===== src/rtl/ula_pkg.sv =====
// Shared definitions for the ALU scheduler: opcodes, widths and FSM states.
package ula_pkg;

    localparam int unsigned SEL_W  = 4;
    localparam int unsigned DATA_W = 8;

    localparam logic [SEL_W-1:0] OP_SOMA  = 4'b0000;
    localparam logic [SEL_W-1:0] OP_SUB   = 4'b0001;
    localparam logic [SEL_W-1:0] OP_MULT  = 4'b0010;
    localparam logic [SEL_W-1:0] OP_DIV   = 4'b0011;
    localparam logic [SEL_W-1:0] OP_MOD   = 4'b0100;
    localparam logic [SEL_W-1:0] OP_AND   = 4'b0101;
    localparam logic [SEL_W-1:0] OP_OR    = 4'b0110;
    localparam logic [SEL_W-1:0] OP_XOR   = 4'b0111;
    localparam logic [SEL_W-1:0] OP_NOT   = 4'b1000;
    localparam logic [SEL_W-1:0] OP_SHL   = 4'b1001;
    localparam logic [SEL_W-1:0] OP_SHR   = 4'b1010;
    localparam logic [SEL_W-1:0] OP_ROL   = 4'b1011;
    localparam logic [SEL_W-1:0] OP_ROR   = 4'b1100;
    localparam logic [SEL_W-1:0] OP_MAIOR = 4'b1101;
    localparam logic [SEL_W-1:0] OP_MENOR = 4'b1110;
    localparam logic [SEL_W-1:0] OP_IGUAL = 4'b1111;

    typedef enum logic [1:0] {
        ST_IDLE    = 2'd0,
        ST_ISSUE   = 2'd1,
        ST_CAPTURE = 2'd2,
        ST_RESP    = 2'd3
    } state_e;

endpackage


===== src/rtl/ula_rr_arb.sv =====
// Combinational round-robin pick: first set request at or after ptr_i, circularly.
module ula_rr_arb #(
    parameter int unsigned NREQ = 2,
    parameter int unsigned IDW  = 1
) (
    input  logic [NREQ-1:0] req_i,
    input  logic [IDW-1:0]  ptr_i,
    output logic [NREQ-1:0] gnt_o,
    output logic [IDW-1:0]  gnt_idx_o,
    output logic            gnt_valid_o
);

    logic [31:0] pos;

    // Scan from the pointer and keep only the first hit.
    always_comb begin
        gnt_o       = '0;
        gnt_idx_o   = '0;
        gnt_valid_o = 1'b0;
        pos         = '0;
        for (int unsigned k = 0; k < NREQ; k++) begin
            pos = (32'(ptr_i) + k) % NREQ;
            if (!gnt_valid_o && req_i[pos[IDW-1:0]]) begin
                gnt_valid_o           = 1'b1;
                gnt_idx_o             = pos[IDW-1:0];
                gnt_o[pos[IDW-1:0]]   = 1'b1;
            end
        end
    end

endmodule


===== src/rtl/ula_sched.sv =====
// Round-robin scheduler sharing one registered ALU among NREQ requesters.
// Optional macro ULA_SCHED_DIV0_CHK_EN: answer divide-by-zero locally with
// data 8'hFF and rsp_err=1 instead of issuing it to the ALU.
module ula_sched
    import ula_pkg::*;
#(
    parameter int unsigned NREQ = 2,
    parameter int unsigned IDW  = 1
) (
    input  logic                   clk,
    input  logic                   rst,
    input  logic [NREQ-1:0]        req,
    input  logic [SEL_W*NREQ-1:0]  req_sel,
    input  logic [DATA_W*NREQ-1:0] req_a,
    input  logic [DATA_W*NREQ-1:0] req_b,
    output logic [NREQ-1:0]        ack,
    output logic [SEL_W-1:0]       ula_sel,
    output logic [DATA_W-1:0]      ula_a,
    output logic [DATA_W-1:0]      ula_b,
    input  logic [DATA_W-1:0]      ula_saida,
    output logic                   rsp_valid,
    input  logic                   rsp_ready,
    output logic [IDW-1:0]         rsp_id,
    output logic [DATA_W-1:0]      rsp_data,
    output logic                   rsp_err,
    output logic                   busy,
    output logic [15:0]            op_count
);

    state_e              state_q, state_d;
    logic [IDW-1:0]      ptr_q, ptr_d;
    logic [SEL_W-1:0]    sel_q, sel_d;
    logic [DATA_W-1:0]   a_q, a_d;
    logic [DATA_W-1:0]   b_q, b_d;
    logic [IDW-1:0]      id_q, id_d;
    logic [DATA_W-1:0]   data_q, data_d;
    logic [15:0]         cnt_q, cnt_d;
`ifdef ULA_SCHED_DIV0_CHK_EN
    logic                err_q, err_d;
`endif

    logic [NREQ-1:0]     gnt;
    logic [IDW-1:0]      gnt_idx;
    logic                gnt_valid;

    ula_rr_arb #(
        .NREQ (NREQ),
        .IDW  (IDW)
    ) u_arb (
        .req_i       (req),
        .ptr_i       (ptr_q),
        .gnt_o       (gnt),
        .gnt_idx_o   (gnt_idx),
        .gnt_valid_o (gnt_valid)
    );

    // Next-state, latch and ack logic; ack is held low while reset is asserted.
    always_comb begin
        state_d = state_q;
        ptr_d   = ptr_q;
        sel_d   = sel_q;
        a_d     = a_q;
        b_d     = b_q;
        id_d    = id_q;
        data_d  = data_q;
        cnt_d   = cnt_q;
        ack     = '0;
`ifdef ULA_SCHED_DIV0_CHK_EN
        err_d   = err_q;
`endif
        unique case (state_q)
            ST_IDLE: begin
                if (gnt_valid && !rst) begin
                    ack     = gnt;
                    id_d    = gnt_idx;
                    sel_d   = req_sel[gnt_idx*SEL_W +: SEL_W];
                    a_d     = req_a[gnt_idx*DATA_W +: DATA_W];
                    b_d     = req_b[gnt_idx*DATA_W +: DATA_W];
                    ptr_d   = (gnt_idx == IDW'(NREQ-1)) ? '0 : gnt_idx + IDW'(1);
                    state_d = ST_ISSUE;
`ifdef ULA_SCHED_DIV0_CHK_EN
                    err_d   = 1'b0;
                    if (sel_d == OP_DIV && b_d == '0) begin
                        data_d  = '1;
                        err_d   = 1'b1;
                        state_d = ST_RESP;
                    end
`endif
                end
            end
            ST_ISSUE: state_d = ST_CAPTURE;
            ST_CAPTURE: begin
                data_d  = ula_saida;
                state_d = ST_RESP;
            end
            ST_RESP: begin
                if (rsp_ready) begin
                    cnt_d   = cnt_q + 16'd1;
                    state_d = ST_IDLE;
                end
            end
            default: state_d = ST_IDLE;
        endcase
    end

    // State and latched-operand registers.
    always_ff @(posedge clk or posedge rst) begin
        if (rst) begin
            state_q <= ST_IDLE;
            ptr_q   <= '0;
            sel_q   <= '0;
            a_q     <= '0;
            b_q     <= '0;
            id_q    <= '0;
            data_q  <= '0;
            cnt_q   <= '0;
`ifdef ULA_SCHED_DIV0_CHK_EN
            err_q   <= 1'b0;
`endif
        end else begin
            state_q <= state_d;
            ptr_q   <= ptr_d;
            sel_q   <= sel_d;
            a_q     <= a_d;
            b_q     <= b_d;
            id_q    <= id_d;
            data_q  <= data_d;
            cnt_q   <= cnt_d;
`ifdef ULA_SCHED_DIV0_CHK_EN
            err_q   <= err_d;
`endif
        end
    end

    assign ula_sel   = sel_q;
    assign ula_a     = a_q;
    assign ula_b     = b_q;
    assign rsp_valid = (state_q == ST_RESP);
    assign rsp_id    = id_q;
    assign rsp_data  = data_q;
    assign busy      = (state_q != ST_IDLE);
    assign op_count  = cnt_q;
`ifdef ULA_SCHED_DIV0_CHK_EN
    assign rsp_err   = err_q;
`else
    assign rsp_err   = 1'b0;
`endif

endmodule

===== config.mk =====
export PLATFORM = ihp-sg13g2
export DESIGN_NAME = ula_sched
export DESIGN_NICKNAME = d
export VERILOG_FILES = /design/src/rtl/ula_pkg.sv /design/src/rtl/ula_rr_arb.sv /design/src/rtl/ula_sched.sv
export SDC_FILE = /design/constraint.sdc
export NUM_CORES = 1
export LEC_CHECK = 0
export BUFFER_PORTS_ARGS = -buffer_cell sg13g2_buf_2
export CORE_ASPECT_RATIO = 1.5
export CORE_MARGIN = 24
export CORE_UTILIZATION = 49
export CTS_CLUSTER_SIZE = 6
export DETAILED_ROUTE_END_ITERATION = 7
export PLACE_DENSITY = 0.84
export SYNTH_ARGS = -nofsm -noshare
export SYNTH_HDL_FRONTEND = slang
export SYNTH_HIERARCHICAL = 1
export SYNTH_SLANG_ARGS = --single-unit

===== constraint.sdc =====
create_clock -name clk -period 1.35 [get_ports clk]
set_input_delay 0.2025 -clock clk [delete_from_list [all_inputs] [get_ports clk]]
set_output_delay 0.2025 -clock clk [all_outputs]
set_load 0.005 [all_outputs]

Word level (Yosys, flattened, before mapping)
Index checks and enable logic that the tools add are counted.
- register bits after elaboration: 48
- latch bits: 0
- memory bits (writable): 0
- bits in read-only memories: 0
- input bits: 53
- memories kept: 0
- add/subtract/negate cells: 3
- multipliers: 0
- divide/modulo/power cells: 0
- magnitude comparators: 4
- eq/ne operators: 5
- shifts and indexed selects: 3
- multiplexer cells: 20
- bitwise logic cells: 1
- reductions and logical operators: 11
- operators by type and width (operator ; number):
    indexed part select 16 x 5 -> 8 bit ; 2
    adder 16 x 1 -> 16 bit (second input constant) ; 1
    2-to-1 mux 2 bit ; 6
    2-to-1 mux 1 bit ; 11
    case mux 2 bit (4 select lines) ; 1
    indexed part select 8 x 4 -> 4 bit ; 1
    AND reduction 2 bit ; 3
    equality test 2 bit (second input constant) ; 2
    logical AND 1 bit ; 4
    less-than comparator 1 x 2 -> 1 bit (second input constant) ; 2
    adder 1 bit (second input constant) ; 2
    demux 1 bit (select 1 bit) ; 2
    equality test 2 x 1 -> 1 bit (second input constant) ; 1
    greater-or-equal comparator 1 bit (second input constant) ; 2
    zero test 1 bit ; 2
    zero test 2 bit ; 1
    inequality test 2 x 1 -> 1 bit (second input constant) ; 1
    inequality test 2 bit (second input constant) ; 1
    bitwise OR 2 bit ; 1
    nonzero test 2 bit ; 1

Longest topological paths before layout
Gate-level depths: netlist (run 1).
- depth in word-level cells: 9
- mapped depth: 7
- mapped depth without buffers: 5

Cells and area by module
The synthesis (run 1) kept the hierarchy.
- by module, submodules not included (module ; times used ; cells each ; area each (um^2)):
    ula_sched ; 1 ; 210 ; 3919.1
    ula_rr_arb ; 1 ; 6 ; 49.0

Least setup slack after synthesis (run 1)
No wires, ideal clock.
- kind: flip-flop to flip-flop
- start point: register state_q[0]
- end point: register cnt_q[10] (netlist: op_count[10])
- library setup time: 0.123 ns
- data arrival time: 0.859 ns
- required time: 1.227 ns
- slack: 0.367 ns
- stages on the path, launching flop included: 5
- path buffers: 0
- clock period less this slack: 0.983 ns
- cell sequence: dfrbpq_1 -> and4_2 -> nand3_1 -> nor3_1 -> xor2_1
- word-level cells in the longest chain between the ends: 2
- ends and longest elaborated chain (item ; line ; text):
    start: declaration ; ula_sched.sv:30 ; state_e state_q, state_d;
    start signal: assignment ; ula_sched.sv:121 ; state_q <= state_d;
    equality test 2 bit ; ula_sched.sv:71 ; unique case (state_q)
    AND reduction 2 bit (no source line) ; -- ;
    end signal: assignment ; ula_sched.sv:128 ; cnt_q <= cnt_d;
    end: declaration ; ula_sched.sv:37 ; logic [15:0] cnt_q, cnt_d;
No other way between the ends.
A chain may end at the register's enable or synchronous reset.

Worst setup path in the final report (run 1)
- start point: register state_q[0]
- end point: output ack[0]
- word-level cells in the longest chain between the ends: 2
- ends and longest elaborated chain (item ; line ; text):
    zero test 2 bit ; ula_sched.sv:71 ;
    2-to-1 mux 2 bit ; ula_sched.sv:71 ;
    end: declaration ; ula_sched.sv:16 ; output logic [NREQ-1:0] ack,
No other way between the ends.

==> flow_metrics.py, run 1 <==
metrics = {
    "hold_path": {
        "hp-class": "in2reg",
        "min_to": "rsp_data[1]",
        "min_from": "ula_saida[1]",
        "min_path_cells": 2,
    },
    "run": {
        "drv_cap": 0,
    },
    "setup_path": {
        "end_kind": "primary output",
        "worstSetupPathType": "reg2out",
        "cp_data_arrival_time_ps": 970,
        "rr_endpoint": "op_count[11]",
        "start_kind": "flip-flop",
        "path_delay_family": "simple AND/OR/NAND/NOR gates",
        "worstPathRequired_ps": 1150,
        "cp_num_buf_inv": 1,
        "critPathSlowestCell": "dfrbpq_1",
        "r2r_cells": 4,
        "rrSetupSlack_ps": 220,
        "path_max_fanout": 6,
        "crit_chain": "or2_2 -> nor2_1 -> and2_1 -> buf_2",
        "rr_startpoint": "state_q[0]",
        "worst_path_largest_cell_delay_ps": 220,
    },
    "pwr": {
        "peakVddDrop_uv": 4510,
        "p_switching_mw": 0.9850,
        "power_leakage_nw": 195.8,
        "p_per_area_nw_per_um2": 880.1,
        "combPwrFrac_pct": 24.5,
        "power.internal_mw": 3.500,
        "power.share.switching_pct": 21.96,
        "power_frac_clock_pct": 11.8,
        "seqPwrFrac_pct": 63.8,
    },
    "finish": {
        "antenna_cells": 0,
        "drive_above_1_share_pct": 35.12,
        "syn2layout_area_growth_pct": 28.44,
        "final_cells": 336,
        "final_common_cell": "buf_2",
        "post-route-cell-area_um2": 5097,
        "final_cell_mix": "buf_2, dfrbpq_1, nand2_1",
        "final_nets": 391,
    },
    "routing": {
        "ant_nets": 0,
        "firstDrtPassIters": 4,
        "route.detailed.drc": 0,
        "metal3_length_um": 3558,
        "wl_metal2_um": 4984,
        "wirelength_um": 8750,
        "wl_per_cell_um": 26.04,
        "metal4_length_um": 207,
        "via_count": 1794,
        "drt_iter0_markers": 106,
        "via_per_inst": 5.339,
    },
    "cts": {
        "path_clk_slew_ps": 40,
        "cts_root_buf": "buf_4",
        "cts_tree": "done",
        "cts_resized": 0,
        "cts_setup_buffers": 0,
        "clock_latency_ps": 230,
        "numCtsBuffers": 9,
        "clockBufferDepth": 2,
        "clock_sinks": 48,
        "postCtsHoldBufs": 0,
        "h-tree-depth": 3,
    },
    "die": {
        "die_h_um": 158.2,
        "taps": 0,
        "num_rows": 28,
        "start_util_pct": 51.05,
        "die_area_um2": 19220,
        "ios": 103,
        "core_um2": 7773,
        "die_w_um": 121.5,
    },
    "timing": {
        "finalHoldViolations": 0,
        "rsz0062_at_grt": "false",
        "drv_fanout": 0,
        "slew_violations": 0,
        "tightestPinTransition_ps": 242.0,
        "timing.final.crit_share_pct": 86.72,
        "relSlewSlack_pct": 90.35,
        "setup_viol_count_final": 0,
        "fmax_mhz": 854.1,
        "skew_ps": 5.228,
        "fin_setup_tns_ps": 0,
        "min_period_ps": 1171,
    },
    "place": {
        "gp_congestion": 0.5492,
        "placed_area_um2": 4966,
        "place_inst": 327,
        "dp_hpwl_um": 7448,
        "numPortBuffers": 101,
    },
    "outcome": {
        "status": "finished clean",
    },
    "synthesis": {
        "yosysWarningCount": 4,
        "netlist_area_um2": 3968,
        "syn_nets": 269,
        "synth_seq_area_share_pct": 59.26,
        "ys_ff_latch": 48,
        "synth_area_per_cell_um2": 18.37,
        "synth.distinct_cells": 24,
        "syn_inst": 216,
    },
    "global_route": {
        "grt_usage_pct": 6.499,
        "overflow": 0,
        "grt_pass1_vias": 1870,
        "grt_pass1_wl_um": 12800,
        "antenna_found_initial": 0,
        "grt_max_degree": 9,
    },
}
==> worst register-to-register path, delay by kind of cell, from the launching register on <==
| kind | cells | stage delay [ps] |
|---|---|---|
| AND/OR/NAND/NOR | 3 | 640 |
| flip-flops | 1 | 230 |
| XOR/XNOR | 1 | 130 |
==> Yosys cell counts <==
cell type | n | area, um2
and3_1 | 1 | 12.70
o21ai_1 | 21 | 190.5
xor2_1 | 7 | 101.6
tielo | 1 | 7.258
nand2b_1 | 2 | 18.14
a21oi_1 | 22 | 199.6
and4_1 | 1 | 14.52
and4_2 | 1 | 16.33
nor3_1 | 5 | 45.36
xnor2_1 | 9 | 130.6
or2_1 | 3 | 27.22
mux2_1 | 9 | 163.3
nor2b_1 | 21 | 190.5
and2_1 | 7 | 63.50
nor2_1 | 4 | 29.03
dfrbpq_1 | 48 | 2351
or4_1 | 1 | 14.52
inv_1 | 6 | 32.66
nor2_2 | 1 | 10.89
nand2_1 | 28 | 203.2
nand3_1 | 4 | 36.29
or2_2 | 1 | 10.89
buf_1 | 12 | 87.09
nor4_1 | 1 | 10.89
==> power groups by stage <==
| stage | Sequential, mW | Clock, mW | Combinational [mW] |
|---|---|---|---|
| 2_1_floorplan | 2.86 | 0 | 0.512 |
| 3_3_place_gp | 2.88 | 0 | 1.09 |
| 3_5_place_dp | 2.89 | 0 | 1.13 |
| 4_1_cts | 2.87 | 0.545 | 1.13 |
| 5_1_grt | 2.91 | 0.597 | 1.24 |
| 6_report | 2.86 | 0.528 | 1.10 |
==> flip-flops by register name (all words and copies together), names as in the netlist <==
name and flops:
ula_sel 4, op_count 16, state_q 2, rsp_data 8, ula_a 8, ptr_q 1
ula_b 8, rsp_id 1
==> cells by family after synthesis <==
kind of cell              count (synthesis)  synth area share [%]
and+or+nand+nor                          81                 17.74
muxes                                     9                 4.115
DFF                                      48                 59.26
AOI/OAI and AO/OA                        43                 9.831
buffers and inverters                    18                 3.018
xor gates and xnor gates                 16                 5.853
other                                     1                0.1829
==> worst max-delay path by stage <==
stage | startpoint | end | cells past startpoint
after global placement | rsp_ready | op_count[15] | 5
final | state_q[0] | ack[0] | 4
after floorplan | rst | op_count[0] | 1
after CTS | state_q[0] | ack[0] | 4
after detailed placement | rsp_ready | op_count[11] | 5
after global routing | state_q[0] | ack[0] | 4
==> area by class of cell <==
cell class | instances | area (um2)
multi-input combinational | 149 | 1490
inverter | 6 | 32.66
sequential | 48 | 2351
timing repair buffer | 123 | 1085
tie | 1 | 7.258
clock buffer | 9 | 130.6
fill | 403 | 2676
==> per-stage QoR <==
stage | util [%] | hold WS (ps) | worst slack (ps) | total power, mW
after global placement | 63.89 | 271.0 | 279.8 | 3.970
after CTS | 65.57 | 152.5 | 155.4 | 4.542
after detailed placement | 63.89 | 275.6 | 215.1 | 4.017
final | 65.57 | 166.4 | 179.2 | 4.485
after global routing | 65.57 | 143.4 | 94.82 | 4.741
after floorplan | - | 263.5 | 100.7 | 3.375
==> layer usage <==
layer / vias up / global-route usage [%] / share of wire, %
Metal3: 41 / 8.765 / 41
Metal1: 997 / - / -
Metal2: 756 / 18.39 / 57
Metal5: - / 0 / 0
Metal4: 0 / 0 / 2.4
(Power assumes the default switching activity.)
==> run 2: changes to the inputs <==
--- a/config.mk
+++ b/config.mk
@@ -5,14 +5,14 @@
 export SDC_FILE = /design/constraint.sdc
 export NUM_CORES = 1
 export LEC_CHECK = 0
+export ABC_CLOCK_PERIOD_IN_PS = 1350
 export BUFFER_PORTS_ARGS = -buffer_cell sg13g2_buf_2
 export CORE_ASPECT_RATIO = 1.5
 export CORE_MARGIN = 24
-export CORE_UTILIZATION = 49
+export CORE_UTILIZATION = 48
 export CTS_CLUSTER_SIZE = 6
 export DETAILED_ROUTE_END_ITERATION = 7
-export PLACE_DENSITY = 0.84
+export PLACE_DENSITY = 0.83
 export SYNTH_ARGS = -nofsm -noshare
 export SYNTH_HDL_FRONTEND = slang
-export SYNTH_HIERARCHICAL = 1
 export SYNTH_SLANG_ARGS = --single-unit
==> flow_metrics.py, run 2 <==
metrics = {
    "die": {
        "start_util_pct": 50.30,
        "num_rows": 28,
        "die_h_um": 158.5,
        "taps": 0,
        "ios": 103,
        "die_area_um2": 19290,
        "die_w_um": 121.7,
        "core_um2": 7773,
    },
    "pwr": {
        "p_switching_mw": 0.9520,
        "combPwrFrac_pct": 26.2,
        "power_frac_clock_pct": 11.4,
        "power.internal_mw": 3.677,
        "peakVddDrop_uv": 7917,
        "seqPwrFrac_pct": 62.4,
        "power_leakage_nw": 203.3,
        "p_per_area_nw_per_um2": 898.3,
        "power.share.switching_pct": 20.57,
    },
    "synthesis": {
        "synthTopCellsByCount": "dfrbpq_1, mux2_1, xnor2_1",
        "synth_seq_area_share_pct": 60.14,
        "synth_comb_area_leader": "multiplexers",
        "synthMuxAreaShare_pct": 22.27,
        "synth.distinct_cells": 22,
        "synth_compound_area_share_pct": 1.021,
        "netlist_area_um2": 3910,
        "yosysTopAreaCell": "dfrbpq_1",
        "synth-simple-area-share_pct": 8.399,
        "yosysWarningCount": 1,
        "synthTopCellsByArea": "dfrbpq_1, mux2_1, xnor2_1",
        "synth_area_per_cell_um2": 24.29,
        "synth_top_area_share_pct": 60.14,
        "synth_xor_area_share_pct": 5.940,
        "syn_nets": 214,
        "syn_inst": 161,
        "synthFlopType": "dfrbpq_1",
        "ys_ff_latch": 48,
    },
    "routing": {
        "ant_nets": 0,
        "via_per_inst": 5.465,
        "drt_iter0_markers": 50,
        "route.detailed.drc": 0,
        "firstDrtPassIters": 4,
        "wirelength_um": 8590,
        "wl_per_cell_um": 30.03,
        "via_count": 1563,
    },
    "timing": {
        "relSlewSlack_pct": 89.81,
        "holdWs_ps": 133.0,
        "min_period_ps": 1215,
        "timing.final.crit_share_pct": 90.02,
        "slew_violations": 0,
        "worst_slack_ps": 134.8,
        "skew_ps": 6.185,
        "drv_fanout": 0,
        "fmax_mhz": 822.9,
        "tightestPinTransition_ps": 255.6,
        "rsz0062_at_grt": "false",
        "finalHoldViolations": 0,
        "fin_setup_tns_ps": 0,
        "setup_viol_count_final": 0,
    },
    "global_route": {
        "antenna_found_initial": 0,
        "grt_max_degree": 9,
        "overflow": 0,
        "grt_usage_pct": 6.192,
        "grt_pass1_vias": 1724,
        "grt_pass1_wl_um": 12550,
    },
    "setup_path": {
        "path_max_fanout": 7,
        "worst_path_largest_cell_delay_ps": 230,
        "crit_chain": "or2_2 -> or3_1 -> nor2_2 -> buf_2",
        "start_kind": "flip-flop",
        "cp_data_arrival_time_ps": 1010,
        "critPathSlowestCell": "dfrbpq_1",
        "end_kind": "primary output",
        "worstSetupPathType": "reg2out",
        "worstPathRequired_ps": 1150,
    },
    "place": {
        "gp_congestion": 0.5582,
        "numPortBuffers": 101,
        "dp_hpwl_um": 7271,
        "place_ws_ps": 161.5,
    },
    "cts": {
        "numCtsBuffers": 9,
        "postCtsHoldBufs": 0,
        "clock_sinks": 48,
        "cts_root_buf": "buf_4",
        "path_clk_slew_ps": 40,
        "h-tree-depth": 3,
        "clockBufferDepth": 2,
        "cts_tree": "done",
        "clock_latency_ps": 230,
    },
    "finish": {
        "drive_above_1_share_pct": 44.06,
        "final_cell_mix": "buf_2, mux2_1, dfrbpq_1",
        "largest_register_ffs": 16,
        "n_fill_cell": 364,
        "antenna_cells": 0,
        "final_nets": 341,
        "syn2layout_area_growth_pct": 31.79,
        "final_common_cell": "buf_2",
    },
    "hold_path": {
        "hp-class": "in2reg",
    },
    "outcome": {
        "status": "finished clean",
    },
    "run": {
        "drv_cap": 0,
    },
}
## run 2: cell count changes in the layout (fill, tap and decap cells not counted), moves of 5 or more
cell and delta:
mux2_1 +39, a21oi_1 -20, nand2_1 -20, o21ai_1 -20, nor2b_1 -19, buf_1 -5, buf_8 +5
## run 2: logic make-up (layout without fill, tap and decap cells)
group,after synthesis,after routing
xor gates and xnor gates,16,16
buffers and inverters,11,136
DFF,48,48
other,1,1
AOI/OAI and AO/OA,4,4
muxes,48,48
and+or+nand+nor,33,33
## run 2: final timing paths
| kind | startpoint | endpoint | slack [ps] | cells after the start |
|---|---|---|---|---|
| min in group asynchronous | rst | op_count[7] | 390 | 2 |
| hold reg to reg | op_count[15] | op_count[15] | 280 | 1 |
| max in group asynchronous | rst | op_count[8] | 600 | 4 |
| setup reg to reg | state_q[0] | ula_b[4] | 160 | 5 |
| hold / removal | rsp_ready | state_q[0] | 130 | 2 |
| setup / recovery | state_q[0] | ack[1] | 130 | 4 |
## run 2: cell type report
type,instances,area [um2],area share (%)
multi-input combinational,101,1475,28.63
clock buffer,9,130.6,2.535
timing repair buffer,123,1167,22.64
inverter,4,21.77,0.4225
sequential,48,2351,45.63
tie,1,7.258,0.1408
## run 2: worst max-delay path, delay by kind of cell (launching register included)
family / cells / cell delay (ps)
DFF: 1 / 230
and+or+nand+nor: 3 / 460
buffers and inverters: 1 / 100
## run 2: power by group through the flow
stage,combinational [mW],clock [mW],sequential [mW]
floorplan,0.582,0,2.88
global placement,1.20,0,2.90
detailed placement,1.22,0,2.91
CTS,1.23,0.544,2.89
global route,1.32,0.585,2.94
finish,1.21,0.528,2.89
## run 2: per-layer routing
metal   track usage, %  wire, um  up-vias
Metal1               -         -      843
Metal5               0         3        -
Metal4               0        31        4
Metal2           16.66      5114      703
Metal3           8.816      3440       13
## run 2: timing repair
action	CTS	global route
setup buffers	2	3
gates resized for setup	0	1
endpoints found under the setup margin	1	2
pin swaps	1	1
## run 2: per-stage QoR
step / area (um2) / std cells / util [%] / power (mW)
after CTS: 5126 / 283 / 65.94 / 4.663
after detailed placement: 4981 / 272 / 64.08 / 4.134
after global placement: 4981 / 272 / 64.08 / 4.099
final: 5153 / 286 / 66.29 / 4.629
after floorplan: 3910 / 161 / - / 3.464
after global routing: 5153 / 286 / 66.29 / 4.844
==> run 3: changes to the inputs <==
--- a/config.mk
+++ b/config.mk
@@ -12,6 +12,7 @@
 export CORE_UTILIZATION = 48
 export CTS_CLUSTER_SIZE = 6
 export DETAILED_ROUTE_END_ITERATION = 7
+export HOLD_SLACK_MARGIN = 0.15
 export PLACE_DENSITY = 0.83
 export SYNTH_ARGS = -nofsm -noshare
 export SYNTH_HDL_FRONTEND = slang
==> flow_metrics.py, run 3 (same netlist as run 2, synthesis figures left out) <==
metrics = {
    "outcome": {
        "status": "finished clean",
    },
    "finish": {
        "syn2layout_area_growth_pct": 34.29,
        "drive_above_1_share_pct": 43.15,
        "finish.utilization_pct": 67.55,
        "final_cells": 292,
        "n_fill_cell": 355,
        "antenna_cells": 0,
        "final_common_cell": "buf_2",
        "final_cell_mix": "buf_2, mux2_1, dfrbpq_1",
        "final_nets": 347,
        "largest_register_ffs": 16,
    },
    "timing": {
        "min_period_ps": 1271,
        "timing.final.crit_share_pct": 94.11,
        "fmax_mhz": 787.1,
        "rsz0062_at_grt": "true",
        "relSlewSlack_pct": 89.69,
        "setup_viol_count_final": 0,
        "worst_slack_ps": 79.50,
        "fin_setup_tns_ps": 0,
        "drv_fanout": 0,
        "slew_violations": 0,
        "tightestPinTransition_ps": 258.5,
        "finalHoldViolations": 0,
        "skew_ps": 6.328,
    },
    "cts": {
        "path_clk_slew_ps": 50,
        "cts_tree": "done",
        "clock_latency_ps": 230,
        "cts_root_buf": "buf_4",
        "h-tree-depth": 3,
        "clock_sinks": 48,
        "numCtsBuffers": 9,
        "clockBufferDepth": 2,
    },
    "place": {
        "numPortBuffers": 101,
        "dp_hpwl_um": 7271,
        "gp_congestion": 0.5582,
        "place_inst": 272,
        "place_ws_ps": 161.5,
    },
    "global_route": {
        "grt_usage_pct": 6.203,
        "grt_pass1_vias": 1729,
        "grt_pass1_wl_um": 12580,
        "grt_max_degree": 9,
        "overflow": 0,
        "antenna_found_initial": 0,
    },
    "setup_path": {
        "rr_endpoint": "ula_b[4]",
        "rrSetupSlack_ps": 160,
        "worstPathRequired_ps": 1460,
        "cp_data_arrival_time_ps": 1380,
        "start_kind": "input port",
        "path_max_fanout": 5,
        "worstSetupPathType": "in2reg",
        "end_kind": "flip-flop",
        "rr_startpoint": "state_q[0]",
        "r2r_cells": 5,
    },
    "routing": {
        "drt_iter0_markers": 46,
        "metal3_length_um": 3460,
        "wirelength_um": 8691,
        "metal4_length_um": 53,
        "wl_metal2_um": 5177,
        "via_per_inst": 5.404,
        "via_count": 1578,
        "firstDrtPassIters": 4,
        "ant_nets": 0,
        "route.detailed.drc": 0,
        "wl_per_cell_um": 29.76,
    },
    "die": {
        "num_rows": 28,
        "die_area_um2": 19290,
        "die_w_um": 121.7,
        "taps": 0,
        "start_util_pct": 50.30,
        "ios": 103,
        "die_h_um": 158.5,
        "core_um2": 7773,
    },
    "pwr": {
        "peakVddDrop_uv": 7910,
        "p_per_area_nw_per_um2": 883.5,
        "power_leakage_nw": 200.2,
        "finalPower_mw": 4.639,
    },
    "hold_path": {
        "min_path_cells": 2,
        "min_to": "rsp_data[2]",
        "hp-class": "in2reg",
        "min_from": "ula_saida[2]",
    },
    "run": {
        "drv_cap": 0,
    },
}
[run 3: cell count changes in the layout (fill, tap and decap cells not counted)]
cell	previous run	this run
dlygate4sd3_1	0	6
[run 3: area by class of cell]
cell class / count / area [um2] / share of cell area [%]
clock buffers: 9 / 130.6 / 2.488
inverters: 4 / 21.77 / 0.4147
multi-input cells: 101 / 1475 / 28.09
flip-flops and latches: 48 / 2351 / 44.78
tie cells: 1 / 7.258 / 0.1382
repair buffers: 129 / 1265 / 24.08
[run 3: critical path, cell delays in order]
cell and delay [ps]:
dlygate4sd3_1 350, buf_2 90, nand3_1 230, nor3_2 230, nor2b_1 170, xor2_1 110
[run 3: worst max path at each step]
stage,startpoint,to,slack (ps),depth (start not counted)
finish,rsp_ready,op_count[7],80,6
global route,rsp_ready,op_count[10],-6,6
CTS,ptr_q,ack[0],60,4
detailed placement,state_q[0],ula_a[5],160,4
global placement,rsp_ready,op_count[15],160,5
floorplan,rst,op_count[0],100,1
[run 3: power breakdown]
part | switching (mW) | internal [mW] | total (mW)
Combinational | 0.449 | 0.773 | 1.22
Clock | 0.284 | 0.245 | 0.529
Sequential | 0.219 | 2.67 | 2.89
Total | 0.953 | 3.69 | 4.64
[run 3: per-layer routing]
layer   global-route usage, %  part of all wire [%]  vias up
Metal1                      -                     -      855
Metal5                      0                     0        -
Metal3                  8.816                    40       14
Metal2                  16.71                    60      709
Metal4                      0                  0.61        0
[run 3: repair_timing]
action / 4_1_cts / 5_1_grt
hold buffers: 1 / 5
pin swaps: 1 / 4
setup endpoints to repair: 1 / 5
resized for setup: 0 / 1
endpoints found under the hold margin: 1 / 5
setup buffers: 2 / 3
cloned: 0 / 0
[run 3: metrics by stage]
step / area, um2 / hold WS (ps)
detailed placement: 4981 / 274.5
floorplan: 3910 / 268.0
global placement: 4981 / 269.4
finish: 5251 / 167.9
global route: 5251 / 155.5
CTS: 5142 / 151.7
